<file path="config.mk">
export PLATFORM = asap7
export DESIGN_NAME = watch_time_counter
export DESIGN_NICKNAME = d
export VERILOG_FILES = /design/src/rtl/watch_time_counter.sv
export SDC_FILE = /design/constraint.sdc
export NUM_CORES = 1
export LEC_CHECK = 0
export ABC_AREA = 1
export BUFFER_PORTS_ARGS = -buffer_cell BUFx2_ASAP7_75t_R
export CORE_ASPECT_RATIO = 0.6
export CORE_UTILIZATION = 60
export CORNER = WC
export CTS_CLUSTER_SIZE = 24
export DETAILED_ROUTE_END_ITERATION = 12
export PLACE_DENSITY_LB_ADDON = 0.08
export SETUP_SLACK_MARGIN = 20.0
export SLEW_MARGIN = 30
export SYNTH_ARGS = -nofsm -noshare
export SYNTH_HDL_FRONTEND = slang
export SYNTH_SLANG_ARGS = --single-unit
</file>
<file path="constraint.sdc">
# times in ps, capacitances in fF
create_clock -name clk -period 490 [get_ports clk]
set_input_delay 24.5 -clock clk [delete_from_list [all_inputs] [get_ports clk]]
set_output_delay 24.5 -clock clk [all_outputs]
set_load 0.5 [all_outputs]
</file>
<file path="src/rtl/watch_time_counter.sv">
// watch_time_counter: 100 Hz time base with h:m:s:cs counters and per-field edits; HOUR_12_EN selects 12-hour mode with PM flag.
module watch_time_counter #(
  parameter int TICK_DIV  = 1_000_000,
  parameter int INIT_HOUR = 12
) (
  input  logic       clk,
  input  logic       reset,
  input  logic       i_edit,
  input  logic [1:0] i_edit_msec,
  input  logic [1:0] i_edit_sec,
  input  logic [1:0] i_edit_min,
  input  logic [1:0] i_edit_hour,
  output logic [6:0] o_msec,
  output logic [5:0] o_sec,
  output logic [5:0] o_min,
  output logic [4:0] o_hour,
  output logic       o_pm,
  output logic       o_tick
);
  localparam int PW = (TICK_DIV > 1) ? $clog2(TICK_DIV) : 1;
`ifdef HOUR_12_EN
  localparam logic [6:0] H_LO = 7'd1;
  localparam logic [6:0] H_HI = 7'd12;
`else
  localparam logic [6:0] H_LO = 7'd0;
  localparam logic [6:0] H_HI = 7'd23;
`endif
  logic [PW-1:0] pre;
  logic pend, tick_raw, adv, any_edit, apply, c_ms, c_s, c_m;
  logic [6:0] msec_n;
  logic [5:0] sec_n, min_n;
  logic [4:0] hour_n, hour_adv;
  logic pm_n;
  // Both +1 (01) and -1 (11) have bit 0 set; none (00) and reserved (10) do not.
  function automatic logic [6:0] edit_val(input logic [6:0] v, input logic [1:0] c,
                                          input logic [6:0] lo, input logic [6:0] hi);
    return (c == 2'b01) ? ((v == hi) ? lo : v + 7'd1) :
           (c == 2'b11) ? ((v == lo) ? hi : v - 7'd1) : v;
  endfunction
  always_comb begin
    tick_raw = !i_edit && (pre == PW'(TICK_DIV - 1));
    adv      = !i_edit && (tick_raw || pend);
    any_edit = i_edit_msec[0] | i_edit_sec[0] | i_edit_min[0] | i_edit_hour[0];
    apply    = adv && !any_edit;
    c_ms     = o_msec == 7'd99;
    c_s      = c_ms && (o_sec == 6'd59);
    c_m      = c_s && (o_min == 6'd59);
`ifdef HOUR_12_EN
    hour_adv = (o_hour == 5'd12) ? 5'd1 : o_hour + 5'd1;
    pm_n     = (apply && c_m && o_hour == 5'd11) ? ~o_pm : o_pm;
`else
    hour_adv = (o_hour == 5'd23) ? 5'd0 : o_hour + 5'd1;
    pm_n     = 1'b0;
`endif
    msec_n = any_edit ? edit_val(o_msec, i_edit_msec, 7'd0, 7'd99) :
             apply ? (c_ms ? 7'd0 : o_msec + 7'd1) : o_msec;
    sec_n  = any_edit ? 6'(edit_val({1'b0, o_sec}, i_edit_sec, 7'd0, 7'd59)) :
             (apply && c_ms) ? ((o_sec == 6'd59) ? 6'd0 : o_sec + 6'd1) : o_sec;
    min_n  = any_edit ? 6'(edit_val({1'b0, o_min}, i_edit_min, 7'd0, 7'd59)) :
             (apply && c_s) ? ((o_min == 6'd59) ? 6'd0 : o_min + 6'd1) : o_min;
    hour_n = any_edit ? 5'(edit_val({2'b00, o_hour}, i_edit_hour, H_LO, H_HI)) :
             (apply && c_m) ? hour_adv : o_hour;
  end
  always_ff @(posedge clk) begin
    if (reset) begin
      pre    <= '0;
      pend   <= 1'b0;
      o_msec <= 7'd0;
      o_sec  <= 6'd0;
      o_min  <= 6'd0;
      o_hour <= 5'(INIT_HOUR);
      o_pm   <= 1'b0;
      o_tick <= 1'b0;
    end else begin
      pre    <= i_edit ? pre : (tick_raw ? '0 : pre + PW'(1));
      pend   <= (adv && any_edit) || (pend && !apply);
      o_msec <= msec_n;
      o_sec  <= sec_n;
      o_min  <= min_n;
      o_hour <= hour_n;
      o_pm   <= pm_n;
      o_tick <= apply;
    end
  end
endmodule

</file>
==> results of run 1 <==
## state kept, by name (all words and copies together) (netlist names)
name	flops
o_hour	5
o_msec	7
pre	20
o_min	6
o_tick	1
pend	1
o_sec	6
## power breakdown
part           internal, mW  switching (mW)  leakage, nW
Sequential           0.0932         0.00591          124
Clock                0.0256          0.0275         15.3
Combinational        0.0349          0.0385          499
Total                 0.154          0.0719          638
## routing by layer
metal / vias to the layer above / global-route usage / share of wire
M1: 1449 / - / -
M2: 1859 / 0.2124 / 0.46
M3: 155 / 0.1619 / 0.44
M4: 27 / 0.02604 / 0.076
M5: 0 / 0.02082 / 0.023
M6: 0 / 0 / 0
M7: - / 0 / 0
## placed cells by master (no fill, tap or decap), drive strengths merged
cell type  synthesis  final
OR3                2      2
NAND2             43     43
AO21              11     11
NOR2              75     75
DFFHQN            46     46
OA21              11     11
AND2              34     34
OA22               1      1
OAI21             44     44
OA211              1      1
AOI22              1      1
OR4                2      2
OR2                3      3
NAND3              5      5
NOR3               2      2
AND4               3      3
AND3              21     21
TIELO              1      1
INV               65     65
XOR2              19     19
AOI211             1      1
OAI22              4      4
BUF               12     60
AOI21             23     23
## final cells by class
cell class	count	area [um2]	share of cell area
Sequential cell	46	13.41	0.2436
Timing Repair Buffer	52	3.805	0.06910
Clock buffer	8	0.9040	0.01642
Multi-Input combinational cell	306	32.48	0.5899
Inverter	65	2.960	0.05375
Tie cell	1	0.04374	0.0007943
Tap cell	50	1.458	0.02648
## worst register-to-register path: stages (launching register included)
cell,delay (ps)
DFFHQNx1,104
NOR2x1,46
NAND2x1,28
NOR2x1,32
NAND3x1,35
AOI21x1,41
AOI21x1,81
AND2x2,61
NOR2x2,17
## path summary, 6_finish.rpt
check	from	end	slack, ps	cells after the start
max	pre[4]$_SDFFE_PP0N_	o_min[2]$_SDFFE_PP0P_	45	8
min reg2reg	pre[9]$_SDFFE_PP0N_	pre[9]$_SDFFE_PP0N_	95	1
max reg2reg	pre[4]$_SDFFE_PP0N_	o_min[2]$_SDFFE_PP0P_	45	8
min	i_edit_hour[0]	o_hour[3]$_SDFFE_PP1P_	5	4
## logic make-up after synthesis
logic type      Yosys count  share of synthesized area
compound gates           97                     0.2204
flops                    46                     0.2672
buf+inv                  77                    0.08481
simple gates            190                     0.3660
xor+xnor                 19                    0.06070
other cells               1                  0.0008713
## per-stage QoR
| stage | util | power (mW) | setup slack (ps) | cell area [um2] |
|---|---|---|---|---|
| CTS | 0.6930 | 0.2277 | 46.10 | 55.07 |
| global route | 0.6930 | 0.2343 | 22.61 | 55.07 |
| detailed placement | 0.6780 | 0.1764 | 47.00 | 53.87 |
| finish | 0.6930 | 0.2262 | 44.81 | 55.07 |
| global placement | 0.6780 | 0.1756 | 54.55 | 53.87 |
| floorplan | - | 0.1643 | 86.97 | 50.20 |
==> flow_summary.ini, run 1 <==
[status]
status = finished, final reports clean

[timing]
tightest_slew_ps = 155.9
holdWs_ps = 5.341
rsz0062_at_grt = no
hold_violations = 0
final.setup_skew_ps = 6.038
drv_slew = 0
finalSetupViolations = 0
finalSetupTns_ps = 0
max_freq_mhz = 2246
slew_headroom = 0.5128
period_minus_slack_ps = 445.2
fin_crit_sh = 0.9086

[setup_path]
crit_slowest_cell = DFFHQNx1
crit_chain = NOR2x1 -> NAND2x1 -> NOR2x1 -> NAND3x1 -> AOI21x1 -> AOI21x1 -> AND2x2 -> NOR2x2
cpPeakStageDelay_ps = 104
cp.buffers_inverters = 0
start_kind = flip-flop
crit_required_ps = 572
critPathArrivalTime_ps = 527
end_kind = flip-flop
worstPathMaxFanout = 11
cp_top_family = simple AND/OR/NAND/NOR gates
crit_type = flip-flop to flip-flop

[grt]
grtUsageTotal = 0.08714
grt_pass1_wl_mm = 1.428
grt_max_degree = 18
grt_overflow = 0
grt_pass1_vias = 3300

[synthesis]
ys_top_cells_by_area = DFFHQNx1 27%, NOR2x1 11%, OAI21x1 10%
synth-seq-cells = 46
syn_nets = 441
async_flop_share = 0
synth.most_common_cell = NOR2x1
synthTopCellsByCount = 62 x NOR2x1, 61 x INVx1, 46 x DFFHQNx1
syn-instance-count = 430
ys_seq_area_frac = 0.2672
yosys_warnings = 1
syn_area_um2 = 50.20
synth_top_area_share = 0.2672
synth_cell_types = 32
postSynthAreaPerCell_um2 = 0.1167
synth_ff_type = DFFHQNx1
synth_top_area_cell = DFFHQNx1

[flow_run]
cap_violations = 0

[die]
ios = 37
fp.dieW_um = 13.81
num_rows = 25
start_util = 0.6317
dieArea_um2 = 125.4
core_um2 = 79.46
die_y_um = 9.085

[hold_path]
hold_path_class = primary input to flip-flop

[clock_tree]
holdBufCountCts = 4
numCtsBuffers = 5
numClockSinks = 46
clkTransAtPathRegs_ps = 40
cts_root_buf = BUFx4
clk_latency_ps = 83
clockBufferDepth = 2
postCtsSetupBuffers = 0
htree_levels = 2
cts_tree = done
ctsResizeCount = 0

[power]
power_leakage_nw = 638.2
ir_worst_vdd_mv = 1.370
power_density_nw_per_um2 = 4108

[drt]
vias = 3490
viasPerCell = 6.610
drt_iter0_drc = 49
dr_wl_m4_um = 63
m2_length_um = 383
routedWlPerCell_um = 1.566
wirelength_um = 827
ant_nets = 0
drc_errors = 0
first_pass_iters = 2
dr_wl_m3_um = 361

[placed_design]
place_hpwl_um = 663
placed_cells = 516
place.gp.congestion = 0.5484
io_buffers = 35

[finish]
syn_to_final_growth_pct = 9.701
drive_above_1_share = 0.3117
num-fill-cells = 460
stdcell_count = 528
diodes = 0
final_net_count = 488
No activity file was read; power rests on OpenSTA's default activity.
==> run 2: changes to the inputs <==
--- a/config.mk
+++ b/config.mk
@@ -12,7 +12,7 @@
 export CORNER = WC
 export CTS_CLUSTER_SIZE = 24
 export DETAILED_ROUTE_END_ITERATION = 12
-export PLACE_DENSITY_LB_ADDON = 0.08
+export PLACE_DENSITY = 0.82
 export SETUP_SLACK_MARGIN = 20.0
 export SLEW_MARGIN = 30
 export SYNTH_ARGS = -nofsm -noshare
==> constraint.sdc (replaced) <==
# times in ps, capacitances in fF
create_clock -name clk -period 490 [get_ports clk]
set_input_delay 49 -clock clk [delete_from_list [all_inputs] [get_ports clk]]
set_output_delay 49 -clock clk [all_outputs]
set_load 0.5 [all_outputs]
==> flow_summary.ini, run 2 (synthesized netlist as in run 1, its figures left out) <==
[clock_tree]
ctsResizeCount = 0
htree_levels = 2
clkTransAtPathRegs_ps = 39
numCtsBuffers = 5
numClockSinks = 46
cts_tree = done
cts_root_buf = BUFx4
clk_latency_ps = 85
clockBufferDepth = 2

[timing]
slew_headroom = 0.5608
final.setup_skew_ps = 7.114
drv_slew = 0
period_minus_slack_ps = 445.3
hold_violations = 0
holdWs_ps = 6.470
rsz0062_at_grt = no
fin_crit_sh = 0.9089
tightest_slew_ps = 140.6
finalSetupTns_ps = 0
finalSetupViolations = 0
max_freq_mhz = 2245

[finish]
final_net_count = 485
diodes = 0
largest_register = pre
largest_register_ff_count = 20
reg_top3 = pre (20), o_msec (7)
mostFrequentLayoutCells = 62 x NOR2x1, 60 x INVx1, 48 x BUFx2
syn_to_final_growth_pct = 9.207
num-fill-cells = 440
mostFrequentLayoutCell = NOR2x1
drive_above_1_share = 0.3074

[status]
status = finished, final reports clean

[die]
num_rows = 25
dieArea_um2 = 125.4
fp.dieW_um = 13.81
start_util = 0.6317
die_y_um = 9.085
ios = 37
core_um2 = 79.46

[drt]
wirelength_um = 855
drc_errors = 0
vias = 3484
viasPerCell = 6.636
dr_wl_m4_um = 80
first_pass_iters = 2
m2_length_um = 378
routedWlPerCell_um = 1.629
dr_wl_m3_um = 369
drt_iter0_drc = 37
ant_nets = 0

[power]
ir_worst_vdd_mv = 1.339
clockPowerShare = 0.211
power_density_nw_per_um2 = 4000
comb_power_share = 0.335
intPower_mw = 0.1461
switchingPower_mw = 0.07259
power_leakage_nw = 636.0
p_sw_frac = 0.3310
seqPwrFrac = 0.453

[placed_design]
place.gp.congestion = 0.5618
io_buffers = 35
place_hpwl_um = 695.3

[setup_path]
crit_required_ps = 552
crit_type = flip-flop to flip-flop
worstPathMaxFanout = 12
critPathArrivalTime_ps = 507
end_kind = flip-flop
start_kind = flip-flop

[hold_path]
hold_path_class = primary input to flip-flop

[grt]
grt_overflow = 0
grt_pass1_vias = 3133
grt_max_degree = 21
grtUsageTotal = 0.08671
grt_pass1_wl_mm = 1.391

[flow_run]
cap_violations = 0
run 2: final timing paths:
path / cells past startpoint / from / slack, ps / to
worst max-delay path: 9 / pre[5]$_SDFFE_PP0N_ / 45 / o_sec[0]$_SDFFE_PP0P_
worst min-delay path: 3 / i_edit_min[0] / 6 / o_min[5]$_SDFFE_PP0P_
worst max register to register: 9 / pre[5]$_SDFFE_PP0N_ / 45 / o_sec[0]$_SDFFE_PP0P_
worst min register to register: 1 / o_msec[1]$_SDFFE_PP0P_ / 92 / o_msec[1]$_SDFFE_PP0P_
run 2: worst max-delay path, stage by stage (launching register included):
cell and delay [ps]:
DFFHQNx1 98, NOR2x1 42, NAND2x1 25, NOR2x1 32, NAND3x1 27, AOI21x1 50
AOI21x1 24, BUFx2 60, AND2x2 47, NOR2x1 16
run 2: final cells by class:
cell class | instances | area [um2] | area share
repair buffers | 49 | 3.732 | 0.06809
clock buffers | 7 | 0.6561 | 0.01197
tie cells | 1 | 0.04374 | 0.0007979
well taps | 50 | 1.458 | 0.02660
clock inverters | 1 | 0.07290 | 0.001330
multi-input cells | 306 | 32.48 | 0.5926
inverters | 65 | 2.960 | 0.05399
flip-flops and latches | 46 | 13.41 | 0.2447
run 2: repair_timing:
action | CTS | global route
hold buffers | 0 | 1
setup buffers | 0 | 2
setup endpoints to repair | 0 | 12
hold endpoints to repair | 0 | 1
run 2: per-layer routing:
metal,vias to the layer above,track usage,part of all wire
M1,1443,-,-
M7,-,0,0
M6,0,0,0
M3,172,0.1515,0.43
M2,1840,0.2184,0.44
M5,0,0.02682,0.030
M4,29,0.02447,0.094
run 2: stage by stage:
| step | cell area, um2 | utilization | setup WS, ps | instances | power, mW |
|---|---|---|---|---|---|
| CTS | 54.53 | 0.6862 | 25.38 | 522 | 0.2202 |
| global route | 54.82 | 0.6899 | 24.89 | 525 | 0.2267 |
| global placement | 53.80 | 0.6771 | 38.31 | 514 | 0.1755 |
| detailed placement | 53.80 | 0.6771 | 36.97 | 514 | 0.1764 |
| finish | 54.82 | 0.6899 | 44.66 | 525 | 0.2193 |
| floorplan | 50.20 | - | 86.97 | 430 | 0.1643 |
run 2: power by group through the flow:
stage	registers [mW]	clock network [mW]	logic [mW]
floorplan	0.102	0	0.0619
global placement	0.103	0	0.0727
detailed placement	0.103	0	0.0734
CTS	0.0994	0.0472	0.0736
global route	0.0998	0.0496	0.0772
finish	0.0994	0.0464	0.0735
==> run 3: changes to the inputs <==
--- a/config.mk
+++ b/config.mk
@@ -8,11 +8,11 @@
 export ABC_AREA = 1
 export BUFFER_PORTS_ARGS = -buffer_cell BUFx2_ASAP7_75t_R
 export CORE_ASPECT_RATIO = 0.6
-export CORE_UTILIZATION = 60
+export CORE_UTILIZATION = 54
 export CORNER = WC
 export CTS_CLUSTER_SIZE = 24
 export DETAILED_ROUTE_END_ITERATION = 12
-export PLACE_DENSITY = 0.82
+export PLACE_DENSITY = 0.78
 export SETUP_SLACK_MARGIN = 20.0
 export SLEW_MARGIN = 30
 export SYNTH_ARGS = -nofsm -noshare
==> constraint.sdc (replaced) <==
# times in ps, capacitances in fF
create_clock -name clk -period 360 [get_ports clk]
set_input_delay 36 -clock clk [delete_from_list [all_inputs] [get_ports clk]]
set_output_delay 36 -clock clk [all_outputs]
set_load 0.5 [all_outputs]
==> flow_summary.ini, run 3 (synthesized netlist as in run 1, its figures left out) <==
[power]
ir_worst_vdd_mv = 2.377
power_leakage_nw = 853.4
power_density_nw_per_um2 = 5026

[drt]
drt_iter0_drc = 48
drc_errors = 0
wirelength_mm = 1.011
routedWlPerCell_um = 1.597
ant_nets = 0
vias = 4021
first_pass_iters = 3
viasPerCell = 6.352

[placed_design]
place_hpwl_um = 810.8
placed_cells = 611
placed_area_um2 = 61.48
place.gp.congestion = 0.5635
io_buffers = 35

[finish]
finish.instance_area_um2 = 64.65
drive_above_1_share = 0.4611
largest_register = pre
final_core_utilization = 0.7140
final_net_count = 589
stdcell_count = 633
syn_to_final_growth_pct = 28.78
num-fill-cells = 454
diodes = 0
mostFrequentLayoutCell = BUFx2
multi_input_area_um2 = 33.49
regArea_um2 = 13.41
reg_top3 = pre (20), o_msec (7)
mostFrequentLayoutCells = 124 x BUFx2, 58 x NOR2x1, 53 x INVx1
largest_register_ff_count = 20

[grt]
grt_overflow = 0
grt_max_degree = 19
grt_pass1_vias = 3687
grtUsageTotal = 0.09097
m3_usage = 0.1747
gr-usage-m4 = 0.02537
busiest_layer = M2
grtUsagem2 = 0.2235
grt_pass1_wl_mm = 1.631

[clock_tree]
cts_tree = done
numCtsBuffers = 5
cts_root_buf = BUFx4
clockBufferDepth = 2
numClockSinks = 46
htree_levels = 2
clk_latency_ps = 84
clkTransAtPathRegs_ps = 40

[timing]
worst_slack_ps = -43.48
finalSetupViolations = 37
drv_slew = 0
rsz0062_at_grt = yes
max_freq_mhz = 2478
slew_headroom = 0.6530
final.setup_skew_ps = 5.669
hold_violations = 0
tightest_slew_ps = 111.0
fin_crit_sh = 1.121
period_minus_slack_ps = 403.5

[die]
start_util = 0.5544
dieArea_um2 = 136.8
die_y_um = 9.468
core_um2 = 90.54
num_rows = 27
ios = 37
fp.dieW_um = 14.45

[setup_path]
crit_required_ps = 422
cpMostUsedCell = AOI21x1
crit_slowest_cell = DFFHQNx1
end_kind = flip-flop
worstPathMaxFanout = 5
crit_type = flip-flop to flip-flop
cpPeakStageDelay_ps = 93
start_kind = flip-flop
cp_top_family = simple AND/OR/NAND/NOR gates
cp.buffers_inverters = 1
crit_chain = NOR2x1 -> NAND2x1 -> NOR2x1 -> NAND3x1 -> AOI21x1 -> AOI21x1 -> BUFx3 -> AOI21x1 -> NAND2x1
critPathArrivalTime_ps = 466

[status]
violations = negative setup slack
status = finished, violations left

[flow_run]
cap_violations = 0

[hold_path]
hold_path_class = primary input to flip-flop
## run 3: cell types whose count changed in the layout (fill, tap and decap cells not counted), sizes merged
cell	before	now
INV	66	65
BUF	56	161
## run 3: path summary, 6_finish.rpt
check | cells past startpoint | slack [ps] | endpoint | start
worst max-delay path | 9 | -43 | o_hour[3]$_SDFFE_PP1P_ | pre[3]$_SDFFE_PP0N_
worst min register to register | 2 | 114 | pre[11]$_SDFFE_PP0N_ | pre[11]$_SDFFE_PP0N_
worst min-delay path | 4 | 12 | pre[0]$_SDFFE_PP0N_ | i_edit
worst max register to register | 9 | -43 | o_hour[3]$_SDFFE_PP1P_ | pre[3]$_SDFFE_PP0N_
## run 3: cell type report
cell class / count / area share
repair buffers: 153 / 0.1874
clock buffers: 8 / 0.01398
tie cells: 1 / 0.0006766
flip-flops and latches: 46 / 0.2075
inverters: 65 / 0.04804
multi-input cells: 306 / 0.5180
well taps: 54 / 0.02436
## run 3: per-layer routing
layer / wire length (um) / share of wire
M7: 0 / 0
M6: 0 / 0
M5: 19 / 0.019
M4: 109 / 0.11
M3: 477 / 0.47
M2: 404 / 0.40
## run 3: through the flow
step	TNS [ps]	setup slack (ps)	hold slack (ps)	total power, mW
5_1_grt	-1543	-55.72	10.45	0.3345
3_5_place_dp	-945.2	-47.83	101.5	0.2541
2_1_floorplan	-884.5	-41.82	43.74	0.2245
4_1_cts	-932.2	-45.31	10.84	0.3235
3_3_place_gp	-552.9	-31.46	99.02	0.2522
6_report	-1142	-43.48	12.18	0.3249
## run 3: what timing repair did
item	in CTS	in global routing
hold buffers	0	0
setup buffers	6	14
resized for setup	12	24
endpoints found under the setup margin	41	42
pin swaps	6	24
## run 3: report_power, final
part,internal [mW],switching (mW)
Sequential,0.127,0.00497
Clock,0.0348,0.0385
Combinational,0.0586,0.0604
Total,0.220,0.104
## run 3: worst reg2reg max path, stage by stage (launching register included)
cell	delay, ps
DFFHQNx1	93
NOR2x1	32
NAND2x1	33
NOR2x1	31
NAND3x1	32
AOI21x1	36
AOI21x1	44
BUFx3	42
AOI21x1	15
NAND2x1	24
